**config.mk**
```make
export PLATFORM = asap7
export DESIGN_NAME = irq_aggregator
export DESIGN_NICKNAME = d
export VERILOG_FILES = /design/src/rtl/irq_aggregator.sv
export SDC_FILE = /design/constraint.sdc
export NUM_CORES = 1
export LEC_CHECK = 0
export ABC_AREA = 1
export BUFFER_PORTS_ARGS = -buffer_cell BUFx2_ASAP7_75t_R
export CORE_MARGIN = 2.5
export CORE_UTILIZATION = 59
export CORNER = BC
export DETAILED_ROUTE_END_ITERATION = 8
export PLACE_DENSITY = 0.87
export SLEW_MARGIN = 30
export SYNTH_ARGS = -nofsm -noshare
export SYNTH_HDL_FRONTEND = slang
export SYNTH_SLANG_ARGS = --single-unit
```
**constraint.sdc**
```tcl
# times in ps, capacitances in fF
create_clock -name clock -period 765 [get_ports clock]
set_clock_uncertainty 5 [all_clocks]
set_input_delay 0 -clock clock [delete_from_list [all_inputs] [get_ports clock]]
set_output_delay 0 -clock clock [all_outputs]
set_load 0.5 [all_outputs]
```
**src/rtl/irq_aggregator.sv**
```systemverilog
// Purpose : collects NUM_SRC peripheral interrupt lines, gates/prioritises them, presents one registered IRQ.
// Latency : src edge -> pending SYNC_STAGES+1 cycles, pending -> io_irq +1; bus access -> io_dbus_valid 1 cycle.
// Backpr. : none; one bus access per cycle accepted, every strobe answered by a single valid pulse.
// Ports   : clock/reset (async active-low); io_src_irq (bit i = source i+1);
//           io_dbus_* memory-mapped slave (addr/wdata/rd_en/wr_en in, rdata/valid out); io_irq to the core.
module irq_aggregator #(
    parameter int                 NUM_SRC     = 8,
    parameter int                 PRIO_BITS   = 3,
    parameter logic [NUM_SRC-1:0] EDGE_MASK   = '0,
    parameter int                 SYNC_STAGES = 2
) (
    input  logic               clock,
    input  logic               reset,
    input  logic [NUM_SRC-1:0] io_src_irq,
    input  logic [7:0]         io_dbus_addr,
    input  logic [31:0]        io_dbus_wdata,
    output logic [31:0]        io_dbus_rdata,
    input  logic               io_dbus_rd_en,
    input  logic               io_dbus_wr_en,
    output logic               io_dbus_valid,
    output logic               io_irq
);

    logic [NUM_SRC-1:0]   r_sync [SYNC_STAGES];
    logic [NUM_SRC-1:0]   r_sync_d;
    logic [NUM_SRC-1:0]   r_pending;
    logic [NUM_SRC-1:0]   r_in_service;
    logic [NUM_SRC-1:0]   r_enable;
    logic [PRIO_BITS-1:0] r_thr;
    logic [PRIO_BITS-1:0] r_prio [NUM_SRC];
    logic                 r_irq;
    logic                 r_valid;
    logic [31:0]          r_rdata;

    logic [NUM_SRC-1:0]   w_sync;
    logic [5:0]           w_word;
    logic                 w_rd;
    logic                 w_claim_rd;
    logic                 w_compl_wr;
    logic [4:0]           w_compl_id;
    logic [4:0]           w_best_id;
    logic [PRIO_BITS-1:0] w_best_prio;
    logic [NUM_SRC-1:0]   w_claim_vec;
    logic [NUM_SRC-1:0]   w_compl_vec;
    logic [NUM_SRC-1:0]   w_set;
    logic [31:0]          w_rdata;
    logic                 w_unused_bits;

    assign w_sync     = r_sync[SYNC_STAGES-1];
    assign w_word     = io_dbus_addr[7:2];
    // A simultaneous write wins: the read side (rdata update and claim side effect) is suppressed.
    assign w_rd       = io_dbus_rd_en & ~io_dbus_wr_en;
    assign w_claim_rd = w_rd && (w_word == 6'd2);
    assign w_compl_wr = io_dbus_wr_en && (w_word == 6'd2);
    assign w_compl_id = io_dbus_wdata[4:0];
    assign w_unused_bits = &{1'b0, io_dbus_addr[1:0], io_dbus_wdata};

    // Arbitration: strict '>' while scanning upward gives ties to the lowest ID,
    // and starting from priority 0 means a zero-priority source never wins.
    always_comb begin
        w_best_id   = '0;
        w_best_prio = '0;
        for (int i = 0; i < NUM_SRC; i++) begin
            if (r_enable[i] && r_pending[i] && !r_in_service[i] && (r_prio[i] > w_best_prio)) begin
                w_best_id   = 5'(i + 1);
                w_best_prio = r_prio[i];
            end
        end
    end

    // Gateways. Edge sources set on every rising edge (set beats a same-cycle claim);
    // level sources must not re-pend in the cycle they are being claimed.
    always_comb begin
        w_claim_vec = '0;
        w_compl_vec = '0;
        w_set       = '0;
        for (int i = 0; i < NUM_SRC; i++) begin
            w_claim_vec[i] = w_claim_rd && (w_best_id == 5'(i + 1));
            w_compl_vec[i] = w_compl_wr && (w_compl_id == 5'(i + 1));
            if (EDGE_MASK[i])
                w_set[i] = w_sync[i] & ~r_sync_d[i];
            else
                w_set[i] = w_sync[i] & ~r_in_service[i] & ~w_claim_vec[i];
        end
    end

    always_comb begin
        w_rdata = '0;
        case (w_word)
            6'd0:    w_rdata = 32'(r_pending);
            6'd1:    w_rdata = 32'(r_enable);
            6'd2:    w_rdata = 32'(w_best_id);
            6'd3:    w_rdata = 32'(r_thr);
            default: begin
                for (int i = 0; i < NUM_SRC; i++) begin
                    if (w_word == 6'(4 + i))
                        w_rdata = 32'(r_prio[i]);
                end
            end
        endcase
    end

    always_ff @(posedge clock or negedge reset) begin
        if (!reset) begin
            for (int s = 0; s < SYNC_STAGES; s++)
                r_sync[s] <= '0;
        end else begin
            r_sync[0] <= io_src_irq;
            for (int s = 1; s < SYNC_STAGES; s++)
                r_sync[s] <= r_sync[s-1];
        end
    end

    always_ff @(posedge clock or negedge reset) begin
        if (!reset) begin
            r_sync_d     <= '0;
            r_pending    <= '0;
            r_in_service <= '0;
            r_enable     <= '0;
            r_thr        <= '0;
            for (int i = 0; i < NUM_SRC; i++)
                r_prio[i] <= '0;
            r_irq        <= 1'b0;
            r_valid      <= 1'b0;
            r_rdata      <= '0;
        end else begin
            r_sync_d     <= w_sync;
            r_pending    <= (r_pending & ~w_claim_vec) | w_set;
            // Completing an ID that is not in service clears nothing, so no extra guard is needed.
            r_in_service <= (r_in_service | w_claim_vec) & ~w_compl_vec;
            r_irq        <= (w_best_id != 5'd0) && (w_best_prio > r_thr);
            r_valid      <= io_dbus_rd_en | io_dbus_wr_en;
            if (w_rd)
                r_rdata <= w_rdata;
            if (io_dbus_wr_en) begin
                if (w_word == 6'd1)
                    r_enable <= io_dbus_wdata[NUM_SRC-1:0];
                if (w_word == 6'd3)
                    r_thr <= io_dbus_wdata[PRIO_BITS-1:0];
                for (int i = 0; i < NUM_SRC; i++) begin
                    if (w_word == 6'(4 + i))
                        r_prio[i] <= io_dbus_wdata[PRIO_BITS-1:0];
                end
            end
        end
    end

    assign io_dbus_rdata = r_rdata;
    assign io_dbus_valid = r_valid;
    assign io_irq        = r_irq;

endmodule

```
======== Yosys cells after proc, flatten, opt, wreduce, memory -nomap -nowiden ========
Cells that the tools add are included.
cells by class
  order comparisons ....................... 9
  equality and inequality tests ........... 27
  muxes and demuxes ....................... 25
  bitwise gates (word level) .............. 41
  reductions and logical operators ........ 63
operators by type and width
  operator                                              count
  2-to-1 mux 32 bit                                     7
  one-hot mux 32 bit (4 select lines)                   1
  logical AND 1 bit                                     43
  equality test 5 x 3 -> 1 bit (second input constant)  8
  2-to-1 mux 3 bit                                      9
  2-to-1 mux 5 bit                                      5
  equality test 6 x 3 -> 1 bit (second input constant)  4
  equality test 6 x 4 -> 1 bit (second input constant)  4
  > comparator 3 bit                                    8
  equality test 5 x 2 -> 1 bit (second input constant)  4
  AND reduction 2 bit                                   10
  bitwise AND 1 bit                                     17
  NOT 1 bit                                             17
  bitwise AND 8 bit                                     2
  NOT 8 bit                                             2
  bitwise OR 8 bit                                      2
  equality test 6 x 2 -> 1 bit (second input constant)  2
  equality test 5 x 1 -> 1 bit (second input constant)  2
  equality test 5 x 4 -> 1 bit (second input constant)  2
  zero test 1 bit                                       8
  equality test 6 x 1 -> 1 bit (second input constant)  1
  zero test 6 bit                                       1
  nonzero test 5 bit                                    1
  2-to-1 mux 2 bit                                      2
  3 further kinds                                       3
word-level totals
  register bits ........................... 101
  input bits .............................. 52

======== Longest topological paths before layout ========
Gate-level depths: netlist of the first run.
  depth after elaboration ................. 30
  mapped depth ............................ 33
  depth with buffers taken out ............ 33

======== Worst setup path before layout of the first run ========
No wires, ideal clock.
  kind .................................... register to register
  start point ............................. reg r_in_service[0]
  end point ............................... reg r_pending[6]
  library setup time ...................... 14.6 ps
  data arrival time ....................... 607.3 ps
  data required time ...................... 745.4 ps
  setup slack ............................. 138.1 ps
  cell stages (with the launch flop) ...... 32
  buffers on the path ..................... 0
  period minus slack after synthesis ...... 626.9 ps
  cell sequence ........................... DFFASRHQNx1 -> INVx3 -> NOR3x2 -> NAND2x1 -> OAI21x1 -> AOI21x1 -> NAND2x1 -> NAND2x1 -> OAI21x1 -> OAI21x1 -> NAND2x1 -> AOI21x1 -> NOR2x1 -> AOI21x1 -> NOR2x1 -> NOR2x1 -> AOI21x1 -> OAI21x1 -> NAND2x1 -> NAND2x1 -> AOI21x1 -> AOI21x1 -> NOR2x1 -> OAI21x1 -> NOR2x1 -> OAI21x1 -> NAND2x1 -> NAND2x1 -> OA21x2 -> AOI21x1 -> NAND3x1 -> AND2x2
on the way
  word-level cells in the longest chain between the ends .. 30
ends and longest elaborated chain
  what                                                    RTL line  text
  start, declared                                         27        logic [NUM_SRC-1:0] r_in_service;
  start signal, assigned                                  130       r_in_service <= (r_in_service | w_claim_vec) & ~w_compl_vec;
  zero test 1 bit (*)                                     64        if (r_enable[i] && r_pending[i] && !r_in_service[i] && (r_prio[i] > w_best_prio)) begin
  logical AND 1 bit (*) (2 in series)                     64
  2-to-1 mux 3 bit                                        64
  > comparator 3 bit                                      64
  logical AND 1 bit                                       64
  2-to-1 mux 3 bit                                        64
  > comparator 3 bit                                      64
  logical AND 1 bit                                       64
  (+13 left out)                                          n/a
  > comparator 3 bit                                      64
  logical AND 1 bit                                       64
  2-to-1 mux 5 bit (*)                                    64
  equality test 5 x 3 -> 1 bit (*)                        78        w_claim_vec[i] = w_claim_rd && (w_best_id == 5'(i + 1));
  logical AND 1 bit (*)                                   78
  NOT 8 bit or NOT 1 bit (tied branches)                  128, 83
  bitwise AND 8 bit or bitwise AND 1 bit (tied branches)  128, 83
  bitwise OR 8 bit (*)                                    128       r_pending <= (r_pending & ~w_claim_vec) | w_set;
  end signal, assigned                                    128
  end, declared                                           26        logic [NUM_SRC-1:0] r_pending;
Mark *: on every way between the ends. The rest lies on a longest branch, timed or not.
A chain may end at the register's enable or synchronous reset.

======== Final worst setup path of the first run ========
  start point ............................. reg r_pending[0]
  end point ............................... reg r_pending[7]
on the way
  word-level cells in the longest chain between the ends .. 30
ends and longest elaborated chain
  what                                                    RTL line
  logical AND 1 bit (*) (3 in series)                     64
  2-to-1 mux 3 bit                                        64
  > comparator 3 bit                                      64
  logical AND 1 bit                                       64
  2-to-1 mux 3 bit                                        64
  > comparator 3 bit                                      64
  logical AND 1 bit                                       64
  2-to-1 mux 3 bit                                        64
  (+12 left out)                                          n/a
  > comparator 3 bit                                      64
  logical AND 1 bit                                       64
  2-to-1 mux 5 bit (*)                                    64
  equality test 5 x 4 -> 1 bit (*)                        78
  logical AND 1 bit (*)                                   78
  NOT 8 bit or NOT 1 bit (tied branches)                  128, 83
  bitwise AND 8 bit or bitwise AND 1 bit (tied branches)  128, 83
  bitwise OR 8 bit (*)                                    128
Marked as above.

==> impl_summary.md, run 1 <==
Run status
The run finished with clean final reports.

Logic synthesis
The number of instances in the synthesized netlist is 652. The xor-xnor portion of the synthesized cell area is 0. The per-instance average area after synthesis is 0.123 um^2.

In this run, distinct cell masters in the synthesized netlist total 28. The post-synthesis register bit count is 77. Of the total synthesized cell area, the portion taken by full adders, half adders and majority gates is 0.00328. The sequential fraction of the synthesis area is 0.365. The number of warnings reported in the yosys synthesis log is 1. After synthesis, the cell types taking the most area are DFFASRHQNx1_ASAP7_75t_R 37%, NOR2x1_ASAP7_75t_R 11%, NAND2x1_ASAP7_75t_R 10%. In this run the cell area of the synthesized design comes to 79.9 um^2. The area share of and/or/nand/nor cells after synthesis is 0.312. After synthesis, the largest family of logic cells by area is simple AND/OR/NAND/NOR gates. Of the post-synthesis cell area, the dominant cell type holds 0.365. The share of the synthesized area in compound gates (AO/OA/AOI/OAI) was 0.228. The post-synthesis cell type with the largest combined area is DFFASRHQNx1_ASAP7_75t_R.

Clocking
The number of setup buffers added after CTS is 0. Counting every sink on the clock net gives 77. The number of buffers between clock root and the deepest sink is 2. TritonCTS built the clock tree. The post-cts hold buffer count is 75. The H-tree was split into 3 levels. The root buffer cell chosen for the clock tree is BUFx4_ASAP7_75t_R.

The post-cts repair resize count is 0. Clock-pin slew was measured on the worst setup and hold paths at 21 ps. For the worst-skew pair, the clock arrives at the later sink with an insertion delay of 48 ps. The clock buffer count from CTS is 9.

Critical path
The cell repeated most along the worst path is NAND2x1_ASAP7_75t_R. The start point of the critical path is r_pending[0]. The startpoint identified for the worst register-to-register timing path is r_pending[0].

On the worst path, the slowest cell contributes a delay of 63 ps. The cell with the largest stage delay on the worst path is DFFASRHQNx1_ASAP7_75t_R. The setup path with the least slack is of type flop to flop. The endpoint arrival time on the critical path is 732 ps. The largest fanout of any net on the critical path is 10. STA puts the critical path data required time at 796 ps. The worst setup path is captured at a flop. The element type at the critical path start is a flop.

The number of buffers and inverters on the critical path is 1. In this design, the largest share of critical-path delay is due to simple AND/OR/NAND/NOR gates.

Final layout
The fraction of final layout cells with drive strength greater than 1 is 0.202. The post-layout net count is 889. The area growth from synthesis to layout is 18.8%. The area of all sequential standard cells is 29.2 um^2.

Once layout is done, the placed cells without fillers occupy 94.9 um^2. The total of fill cells in the finished design is 608. The final antenna diode count is 0. The end-of-flow core utilization is 0.724. The multi-input combinational cell area is 43.4 um^2.

Detailed routing
The detail-routed via count per cell is 6.64. The detail route stage leaves a number of antenna-violating nets equal to 0. The total DRC errors in the routed layout is 0.

The routed layout has 6,151 vias. The M2 wire length is 528 um. After detailed routing, the average wire length per cell comes to 1.93 um. The initial DRC count is 205.

The routed wire length is 1780 um. The sum of M4 wire segment lengths after detailed routing is 221 um. The M3 layer wire length in the routed design is 971 um. The first TritonRoute pass finished after 4 iterations.

Job
Across the run, the number of max-cap violations was 0.

STA
Setup repair after global routing left no endpoint under its margin. The headroom to the max-slew limit is 0.684. Timing would allow up to 1430 MHz.

The clock period could shrink to 701 ps. Setup violations remaining at the end of the flow were counted as 0. The final hold violation count is 0. The final-layout setup total negative slack is 0 ps. The ratio of final minimum period to clock period is 0.917. Final hold analysis gives a worst-case slack of 2.88 ps.

The final-report max-slew violation count is 0. At the pin with the least slew margin, the transition time is 101 ps.

Place
The count of buffers from port buffering is 35. Routability-driven placement finished with a final weighted congestion of 0.612. The HPWL after detailed placement is 1340 um. Summing all placed instances gives a cell area of 87.3 um^2.

Die
Measured along the x axis, the die boundary spans 16.6 um. The number of top-level pins is 86. The area enclosed by the die boundary is 277 um^2. The floorplan has 42 rows.

For this configuration, the core starts out at a cell density of 0.610. The vertical die dimension is 16.6 um. The floorplan step defined a core boundary enclosing 131 um^2.

Global route
The via count of the first global-routing pass is 5,850. The largest net degree at the start of global routing is 27. The residual overflow from global routing is 0.

The first global-routing pass estimated 2880 um of wire. The global-route usage over all layers is 0.0784.

Power
The analysis attributes to cell leakage a power of 48.4 nW. The largest voltage drop on the vdd net is 0.00168 V. Dividing total power by cell area gives a power density of 3550 nW/um^2.

The completed layout was analyzed and its total power is 337 uW.

Hold path
The kind of path behind the tightest hold check is input pin to flop. The worst hold path begins at io_src_irq[6].
==> cell usage after synthesis <==
| master | count |
|---|---|
| AND3x1_ASAP7_75t_R | 27 |
| OA22x2_ASAP7_75t_R | 2 |
| TIEHIx1_ASAP7_75t_R | 1 |
| OR4x1_ASAP7_75t_R | 4 |
| NAND3x1_ASAP7_75t_R | 12 |
| NOR3x2_ASAP7_75t_R | 1 |
| NAND2x2_ASAP7_75t_R | 4 |
| INVx3_ASAP7_75t_R | 1 |
| OA21x2_ASAP7_75t_R | 5 |
| AOI221x1_ASAP7_75t_R | 1 |
| AOI22x1_ASAP7_75t_R | 3 |
| MAJx2_ASAP7_75t_R | 2 |
| BUFx2_ASAP7_75t_R | 38 |
| AO22x1_ASAP7_75t_R | 8 |
| INVx1_ASAP7_75t_R | 97 |
| INVx2_ASAP7_75t_R | 2 |
| NAND2x1_ASAP7_75t_R | 92 |
| DFFASRHQNx1_ASAP7_75t_R | 77 |
| NOR2x1_ASAP7_75t_R | 101 |
| NOR2x2_ASAP7_75t_R | 3 |
| OR2x2_ASAP7_75t_R | 1 |
| AND2x2_ASAP7_75t_R | 20 |
| AOI21x1_ASAP7_75t_R | 49 |
| TIELOx1_ASAP7_75t_R | 1 |
| AO221x1_ASAP7_75t_R | 8 |
| AO21x1_ASAP7_75t_R | 57 |
| OAI21x1_ASAP7_75t_R | 33 |
| AND5x1_ASAP7_75t_R | 2 |
==> cells in the final DEF (no fill, tap or decap), types with 4 or more instances in the layout <==
cell / netlist / routed
BUFx2_ASAP7_75t_R: 38 / 110
NOR2x1_ASAP7_75t_R: 101 / 101
INVx1_ASAP7_75t_R: 97 / 97
NAND2x1_ASAP7_75t_R: 92 / 92
DFFASRHQNx1_ASAP7_75t_R: 77 / 77
TIEHIx1_ASAP7_75t_R: 1 / 77
AO21x1_ASAP7_75t_R: 57 / 57
AOI21x1_ASAP7_75t_R: 49 / 49
OAI21x1_ASAP7_75t_R: 33 / 33
AND3x1_ASAP7_75t_R: 27 / 27
TIELOx1_ASAP7_75t_R: 1 / 24
AND2x2_ASAP7_75t_R: 20 / 20
NAND3x1_ASAP7_75t_R: 12 / 12
BUFx4_ASAP7_75t_R: 0 / 9
AO22x1_ASAP7_75t_R: 8 / 8
AO221x1_ASAP7_75t_R: 8 / 8
OA21x2_ASAP7_75t_R: 5 / 5
NAND2x2_ASAP7_75t_R: 4 / 4
OR4x1_ASAP7_75t_R: 4 / 4
==> power breakdown <==
group          internal [mW]  leakage, nW  switching, mW  total, mW
combinational         0.0343         38.4         0.0540     0.0884
clock                 0.0434         1.38         0.0621      0.105
sequential             0.129         8.60         0.0141      0.143
total                  0.207         48.4          0.130      0.337
==> cells by family (layout without fill, tap and decap cells) <==
family / after synthesis / after routing
fa+ha+maj: 2 / 2
buf+inv: 138 / 229
other cells: 2 / 101
compound gates: 166 / 166
simple gates: 267 / 267
flops: 77 / 77
==> metal layers <==
layer / vias up / track usage
M1: 2340 / -
M2: 3273 / 0.158
M3: 458 / 0.178
M4: 76 / 0.0218
M5: 4 / 0.0190
M6: 0 / 0
M7: - / 0
==> final cells by class <==
| class | count | area share |
|---|---|---|
| well taps | 84 | 0.0258 |
| inverters | 100 | 0.0467 |
| clock buffers | 10 | 0.0121 |
| clock inverters | 6 | 0.0108 |
| multi-input cells | 435 | 0.458 |
| flip-flops and latches | 77 | 0.308 |
| tie cells | 101 | 0.0466 |
| repair buffers | 113 | 0.0928 |
==> state kept, by name, indices dropped and copies added, names as in the netlist, 3 cells and up <==
name / count
r_enable: 8
r_thr: 3
w_sync: 8
r_sync: 8
r_in_service: 8
r_prio: 24
io_dbus_rdata: 8
r_pending: 8
==> tightest hold or removal path: stages <==
cell and delay [ps]:
BUFx2_ASAP7_75t_R 10, BUFx2_ASAP7_75t_R 12, BUFx2_ASAP7_75t_R 12, BUFx2_ASAP7_75t_R 12, BUFx2_ASAP7_75t_R 12, BUFx2_ASAP7_75t_R 12
==> stage by stage <==
| stage | cells | setup slack, ps |
|---|---|---|
| 3_3_place_gp | 832 | 91.0 |
| 6_report | 926 | 63.6 |
| 5_1_grt | 926 | 36.4 |
| 3_5_place_dp | 835 | 77.3 |
| 4_1_cts | 926 | 72.2 |
| 2_1_floorplan | 751 | 138 |
==> final timing paths <==
path	end	slack [ps]	depth (start not counted)
worst max-delay path	r_pending[7]	64	32
worst min-delay path	r_sync[14]	3	6
worst max register to register	r_pending[7]	64	32
worst min register to register	w_sync[2]	26	1
max in group asynchronous	r_prio[18]	663	8
min in group asynchronous	io_irq	8	6
Power figures use the tool's default switching activity.
==> run 2, diff against run 1 <==
--- a/config.mk
+++ b/config.mk
@@ -11,7 +11,7 @@
 export CORE_UTILIZATION = 59
 export CORNER = BC
 export DETAILED_ROUTE_END_ITERATION = 8
-export PLACE_DENSITY = 0.87
+export PLACE_DENSITY = 0.83
 export SLEW_MARGIN = 30
 export SYNTH_ARGS = -nofsm -noshare
 export SYNTH_HDL_FRONTEND = slang
==> impl_summary.md, run 2 (same netlist as run 1, synthesis figures left out) <==
Run status
The run finished with clean final reports.

Final layout
The most frequent standard cell in the layout excluding fill and tap cells is BUFx2_ASAP7_75t_R. The layout overhead on the synthesized area is 18.4%. The post-layout net count is 889. The top cell types in the final layout, fill and taps aside, are 112 x BUFx2_ASAP7_75t_R, 101 x NOR2x1_ASAP7_75t_R, 97 x INVx1_ASAP7_75t_R. The total of fill cells in the finished design is 633. The register with the most flip-flops in the layout has 24 of them. The fraction of final layout cells with drive strength greater than 1 is 0.202. After routing the design area is 94.6 um^2.

The final antenna diode count is 0. The top register by number of flip-flops is r_prio.

STA
The worst path needs 699 ps of the cycle, external delays included. The ratio of final minimum period to clock period is 0.913. The total setup violations reported at the end of the flow is 0.

Setup repair after global routing left no endpoint under its margin. The final-layout setup total negative slack is 0 ps. Measured against its own limit, the worst slew margin works out to 0.670. The post-route worst hold slack is 3.16 ps. The final-report max-slew violation count came to 0.

The peak clock frequency supported by timing is 1430 MHz. The worst setup margin is 66.2 ps. The final hold violation count is 0.

For the pin with the worst max-slew slack, the measured transition is 106 ps.

Die
The core region is 131 um^2. The die covers 277 um^2. From left edge to right edge, the die measures 16.6 um.

For this design the top-level I/O count stands at 86. The effective utilization at floorplan is 0.610. The vertical die dimension is 16.6 um. The standard-cell row count is 42.

Critical path
The number of cells traversed by the worst register-to-register path is 31. The cell with the largest stage delay on the worst path is DFFASRHQNx1_ASAP7_75t_R. STA classifies the critical path endpoint as a flop.

The startpoint identified for the worst register-to-register timing path is r_in_service[0]. The worst register-to-register path has a setup slack of 66 ps. The largest single stage delay on the critical path is 65 ps.

The critical register-to-register path endpoint is r_pending[2]. STA puts the critical path data arrival time at 729 ps. Of all nets on the critical path, the largest fanout is 10.

The element type at the critical path start is a flop. The critical path in this run is classified as flop to flop. STA puts the critical path data required time at 795 ps.

Hold path
The worst hold path passes through 6 cells. The kind of path behind the tightest hold check is input pin to flop. The launch point of the worst hold path is io_src_irq[4]. The hold path endpoint is r_sync[12].

Detailed routing
The detailed router finished its first iteration with 174 violations. The sum of M4 wire segment lengths after detailed routing is 235 um. The detail-routed via count per cell is 6.72.

The detail route stage leaves a number of antenna-violating nets equal to 0. The wire length per cell is 1.95 um. For this run, the detailed router's first-pass iteration total came to 4.

The M2 wire length is 556 um. The routed wire length is 1810 um. The total DRC errors in the routed layout is 0.

The detailed router placed 6,221 vias in this run. Detailed routing placed a total of 937 um of wire on M3.

Clocking
The clock passes through at most 2 buffers. TritonCTS built the clock tree. Clock tree synthesis found a total of 77 sinks. Clock-pin slew was measured on the worst setup and hold paths at 22 ps. The post-CTS setup buffer count is 0. CTS built an H-tree with a depth of 3. For the worst-skew pair, the clock arrives at the later sink with an insertion delay of 49 ps. The clock buffer count from CTS is 9. CTS placed an instance of BUFx4_ASAP7_75t_R at the clock tree root.

Power
In this run the static leakage power is 48.4 nW. The worst-case IR drop observed on VDD is 0.00232 V. The power density over cell area is 3550 nW/um^2.

Global route
The global-route wire length before repair is 2860 um. The global-route usage over all layers is 0.0786. Global routing finished with a remaining overflow of 0.

The via count of the first global-routing pass is 5,731. The largest net degree at the start of global routing is 31.

Place
The final RePlAce weighted congestion is 0.591. In this run the cell area measured after placement is 87.1 um^2. The HPWL after detailed placement is 1320 um.

The post-place setup slack is 78.0 ps. In this run the tool buffered the top-level ports with 35 buffer cells.

Job
The max-capacitance violation count is 0.
==> run 2: critical path, delay by kind of cell, from the launching register on <==
kind	cells	cell delay (ps)
AO/OA/AOI/OAI	14	311
flip-flops	1	65
buffers and inverters	1	15
AND/OR/NAND/NOR	16	275
==> run 2: how the worst max path moves through the flow <==
| stage | from | end |
|---|---|---|
| final | r_in_service[0] | r_pending[2] |
| after global routing | r_in_service[0] | r_pending[2] |
| after CTS | r_in_service[0] | r_pending[2] |
| after detailed placement | r_in_service[0] | r_pending[6] |
| after global placement | r_pending[0] | r_pending[7] |
| after floorplan | r_in_service[0] | r_pending[6] |
==> run 2: per-stage QoR <==
step	instances	util	power (mW)
after detailed placement	834	0.665	0.225
after global placement	832	0.660	0.222
after floorplan	751	-	0.212
after global routing	926	0.722	0.346
after CTS	926	0.722	0.333
final	926	0.722	0.336
==> run 2: cell type report <==
class,count,area [um^2],share of cell area
clock buffer,11,1.22,0.0129
clock inverter,5,0.714,0.00755
inverter,100,4.43,0.0469
multi-input combinational,435,43.4,0.459
sequential,77,29.2,0.309
tap,84,2.45,0.0259
tie,101,4.42,0.0467
timing repair buffer,113,8.73,0.0923
==> run 2: repair_timing <==
item,in CTS,in global routing
endpoints found under the hold margin,100,0
hold buffers,76,0
gates resized for setup,0,0
==> run 2: power by group <==
group	switching, mW	internal [mW]	total (mW)
clock network	0.0609	0.0438	0.105
logic	0.0540	0.0340	0.0881
registers	0.0141	0.129	0.143
total	0.129	0.207	0.336
==> run 2: per-layer routing <==
layer  part of all wire  GRT usage  vias up
M1                    -          -     2340
M2                 0.31      0.162     3314
M4                 0.13     0.0228       72
M6                    0          0        0
M3                 0.52      0.169      495
M7                    0          0        -
M5                0.044     0.0262        0
==> run 3, diff against run 2 <==
==> constraint.sdc (replaced) <==
# times in ps, capacitances in fF
create_clock -name clock -period 800 [get_ports clock]
set_clock_uncertainty 5 [all_clocks]
set_input_delay 0 -clock clock [delete_from_list [all_inputs] [get_ports clock]]
set_output_delay 0 -clock clock [all_outputs]
set_load 0.5 [all_outputs]
==> impl_summary.md, run 3 (same netlist as run 1, synthesis figures left out) <==
Run status
The run finished with clean final reports.

Die
The number of top-level pins is 86. The area of the core region is 131 um^2. The effective utilization at floorplan is 0.610. Row generation in the floorplan step produced 42 rows.

The vertical die dimension is 16.6 um. The floorplan step defined a die boundary enclosing 277 um^2. In this run the horizontal extent of the chip is 16.6 um.

Detailed routing
The total DRC errors in the routed layout is 0. The M3 layer wire length in the routed design is 924 um. The remaining antenna violation count is 0. After detailed routing, the number of vias per cell comes to 6.70. The initial DRC count is 215. The routed wire length is 1780 um.

The sum of M4 wire segment lengths after detailed routing is 244 um. The M2 wire length is 555 um. The wire length per cell is 1.92 um. The first TritonRoute pass finished after 4 iterations. The vias after detailed routing is 6,206.

Hold path
The depth of the worst hold-timing path is 6. The launch point of the worst hold path is io_dbus_wdata[4]. The hold path endpoint is r_enable[4]. The kind of path behind the tightest hold check is input pin to flop.

Final layout
The post-layout net count is 889. In the layout the commonest cells are 111 x BUFx2_ASAP7_75t_R, 101 x NOR2x1_ASAP7_75t_R, 97 x INVx1_ASAP7_75t_R. The final antenna diode count is 0. The most frequent standard cell in the layout excluding fill and tap cells is BUFx2_ASAP7_75t_R.

From synthesis to final layout, the design area changed by 18.7%. The register with the most flip-flops in the final layout is r_prio. The flip-flop count of the largest register after layout is 24. The post-route standard cell area excluding fillers is 94.8 um^2.

The number of standard cells in the layout, taps in and fillers out is 926. The fraction of final layout cells with drive strength greater than 1 is 0.202.

Place
Summing all placed instances gives a cell area of 87.1 um^2. The count of buffers from port buffering is 35. Before CTS, the worst setup slack after placement is 109 ps. At the end of routability-driven placement, the weighted congestion stood at 0.591. The estimated wirelength of the detail-placed design is 1310 um. Including well taps, the total number of placed cells is 834.

Critical path
STA classifies the critical path startpoint as a flop. Data on the critical path arrives at its endpoint at 737 ps. In this run the worst path has a maximum fanout of 10. The number of cells traversed by the worst register-to-register path is 32. The worst register-to-register path has a setup slack of 95 ps.

The largest single stage delay on the critical path is 62 ps. For the worst setup path, the data required time is 832 ps. The critical register-to-register path endpoint is r_in_service[1]. In this run the critical register-to-register path is launched from r_pending[0]. The type of the worst setup path is flop to flop. The endpoint kind of the worst setup timing path is a flop. The cell repeated most along the worst path is NOR2x1_ASAP7_75t_R. The cell with the largest stage delay on the worst path is DFFASRHQNx1_ASAP7_75t_R.

Power
The largest voltage drop on the vdd net is 0.00166 V. Summed over all cells, the static leakage comes to 48.4 nW. Of the total power, the clock network draws 0.316.

Of the total power, the share spent switching nets is 0.388. The cell-internal power is 197 uW. Of the total power, registers draw 0.424.

Of the total power, combinational logic draws 0.261. The power spent charging and discharging nets is 125 uW. Power spread over the standard cell area amounts to 3400 nW/um^2.

STA
The time the worst path needs with I/O delays and setup is 705 ps. In the finished design, the share of the clock period the worst path needs comes to 0.882. The measured slew at the worst slew-check pin is 103 ps. The final-report max-slew violation count came to 0. Across all setup checks in the final design, the least slack found is 94.5 ps.

The final hold violation count is 0. The total setup violations reported at the end of the flow is 0. The headroom to the max-slew limit is 0.677. For this run, the top clock speed supported by timing is 1420 MHz. Setup repair after global routing left no endpoint under its margin.

The final-layout setup total negative slack is 0 ps.

Clocking
The clock-pin slew reported for the worst setup and hold paths after clock tree synthesis is 22 ps. The clock sink total is 77. The cell at the root of the clock tree is BUFx4_ASAP7_75t_R. The clock passes through at most 2 buffers. Once the clock tree was built, the resizer swapped 0 gates to a different size. Post-CTS timing repair inserted 0 buffers for setup. The clock buffer count from CTS is 9. The depth of the CTS H-tree is 3. TritonCTS built the clock tree. The later-pin clock latency in the skew report is 50 ps.

Global route
After global routing the overflow that remains totals 0. The first global-routing pass estimated 2790 um of wire. For this run, the total global-route usage over all layers was measured as 0.0767. The largest net degree at the start of global routing is 31. The via count of the first global-routing pass is 5,703.

Job
The max-capacitance violation count is 0.
## run 3: changes by cell type in the layout (fill, tap and decap cells not counted), sizes merged
| cell | delta |
|---|---|
| BUF | -1 |
| CKINVDC | +1 |
## run 3: layout make-up
cell class	count	area, um^2
tap	84	2.45
inverter	100	4.43
tie	101	4.42
timing repair buffer	113	8.73
multi-input combinational	435	43.4
fill	610	36.2
clock inverter	6	1.02
clock buffer	10	1.15
sequential	77	29.2
## run 3: power groups by stage
| stage | Combinational, mW | Clock, mW | Sequential (mW) |
|---|---|---|---|
| 2_1_floorplan | 0.0672 | 0 | 0.136 |
| 3_3_place_gp | 0.0723 | 0 | 0.140 |
| 3_5_place_dp | 0.0750 | 0 | 0.140 |
| 4_1_cts | 0.0823 | 0.101 | 0.137 |
| 5_1_grt | 0.0881 | 0.106 | 0.137 |
| 6_report | 0.0840 | 0.102 | 0.137 |
## run 3: repair_timing
action,4_1_cts,5_1_grt
hold buffers,75,1
endpoints found under the setup margin,0,0
hold endpoints to repair,101,1
## run 3: worst max-delay path, delay by kind of cell (launching register included)
kind,cells,cell delay (ps)
compound gates,14,308
buf+inv,1,15
flops,1,62
simple gates,17,287
## run 3: per-stage QoR
step	util	hold slack [ps]	power [mW]
final	0.724	2.43	0.322
after CTS	0.723	0.151	0.320
after global placement	0.660	-3.89	0.212
after detailed placement	0.665	-3.84	0.215
after global routing	0.724	1.16	0.332
after floorplan	-	-21.9	0.203
## run 3: how the worst max path moves through the flow
stage / start / endpoint / slack (ps) / depth (start not counted)
after floorplan: r_in_service[0] / r_pending[6] / 173 / 31
after global placement: r_pending[0] / r_pending[7] / 125 / 32
after detailed placement: r_in_service[0] / r_pending[6] / 109 / 31
after CTS: r_pending[0] / r_in_service[1] / 105 / 32
after global routing: r_in_service[0] / r_pending[6] / 70 / 31
final: r_pending[0] / r_in_service[1] / 95 / 32
## run 3: metal layers
layer | part of all wire | track usage
M2 | 0.31 | 0.159
M3 | 0.52 | 0.166
M4 | 0.14 | 0.0231
M5 | 0.031 | 0.0222
M6 | 0 | 0
M7 | 0 | 0
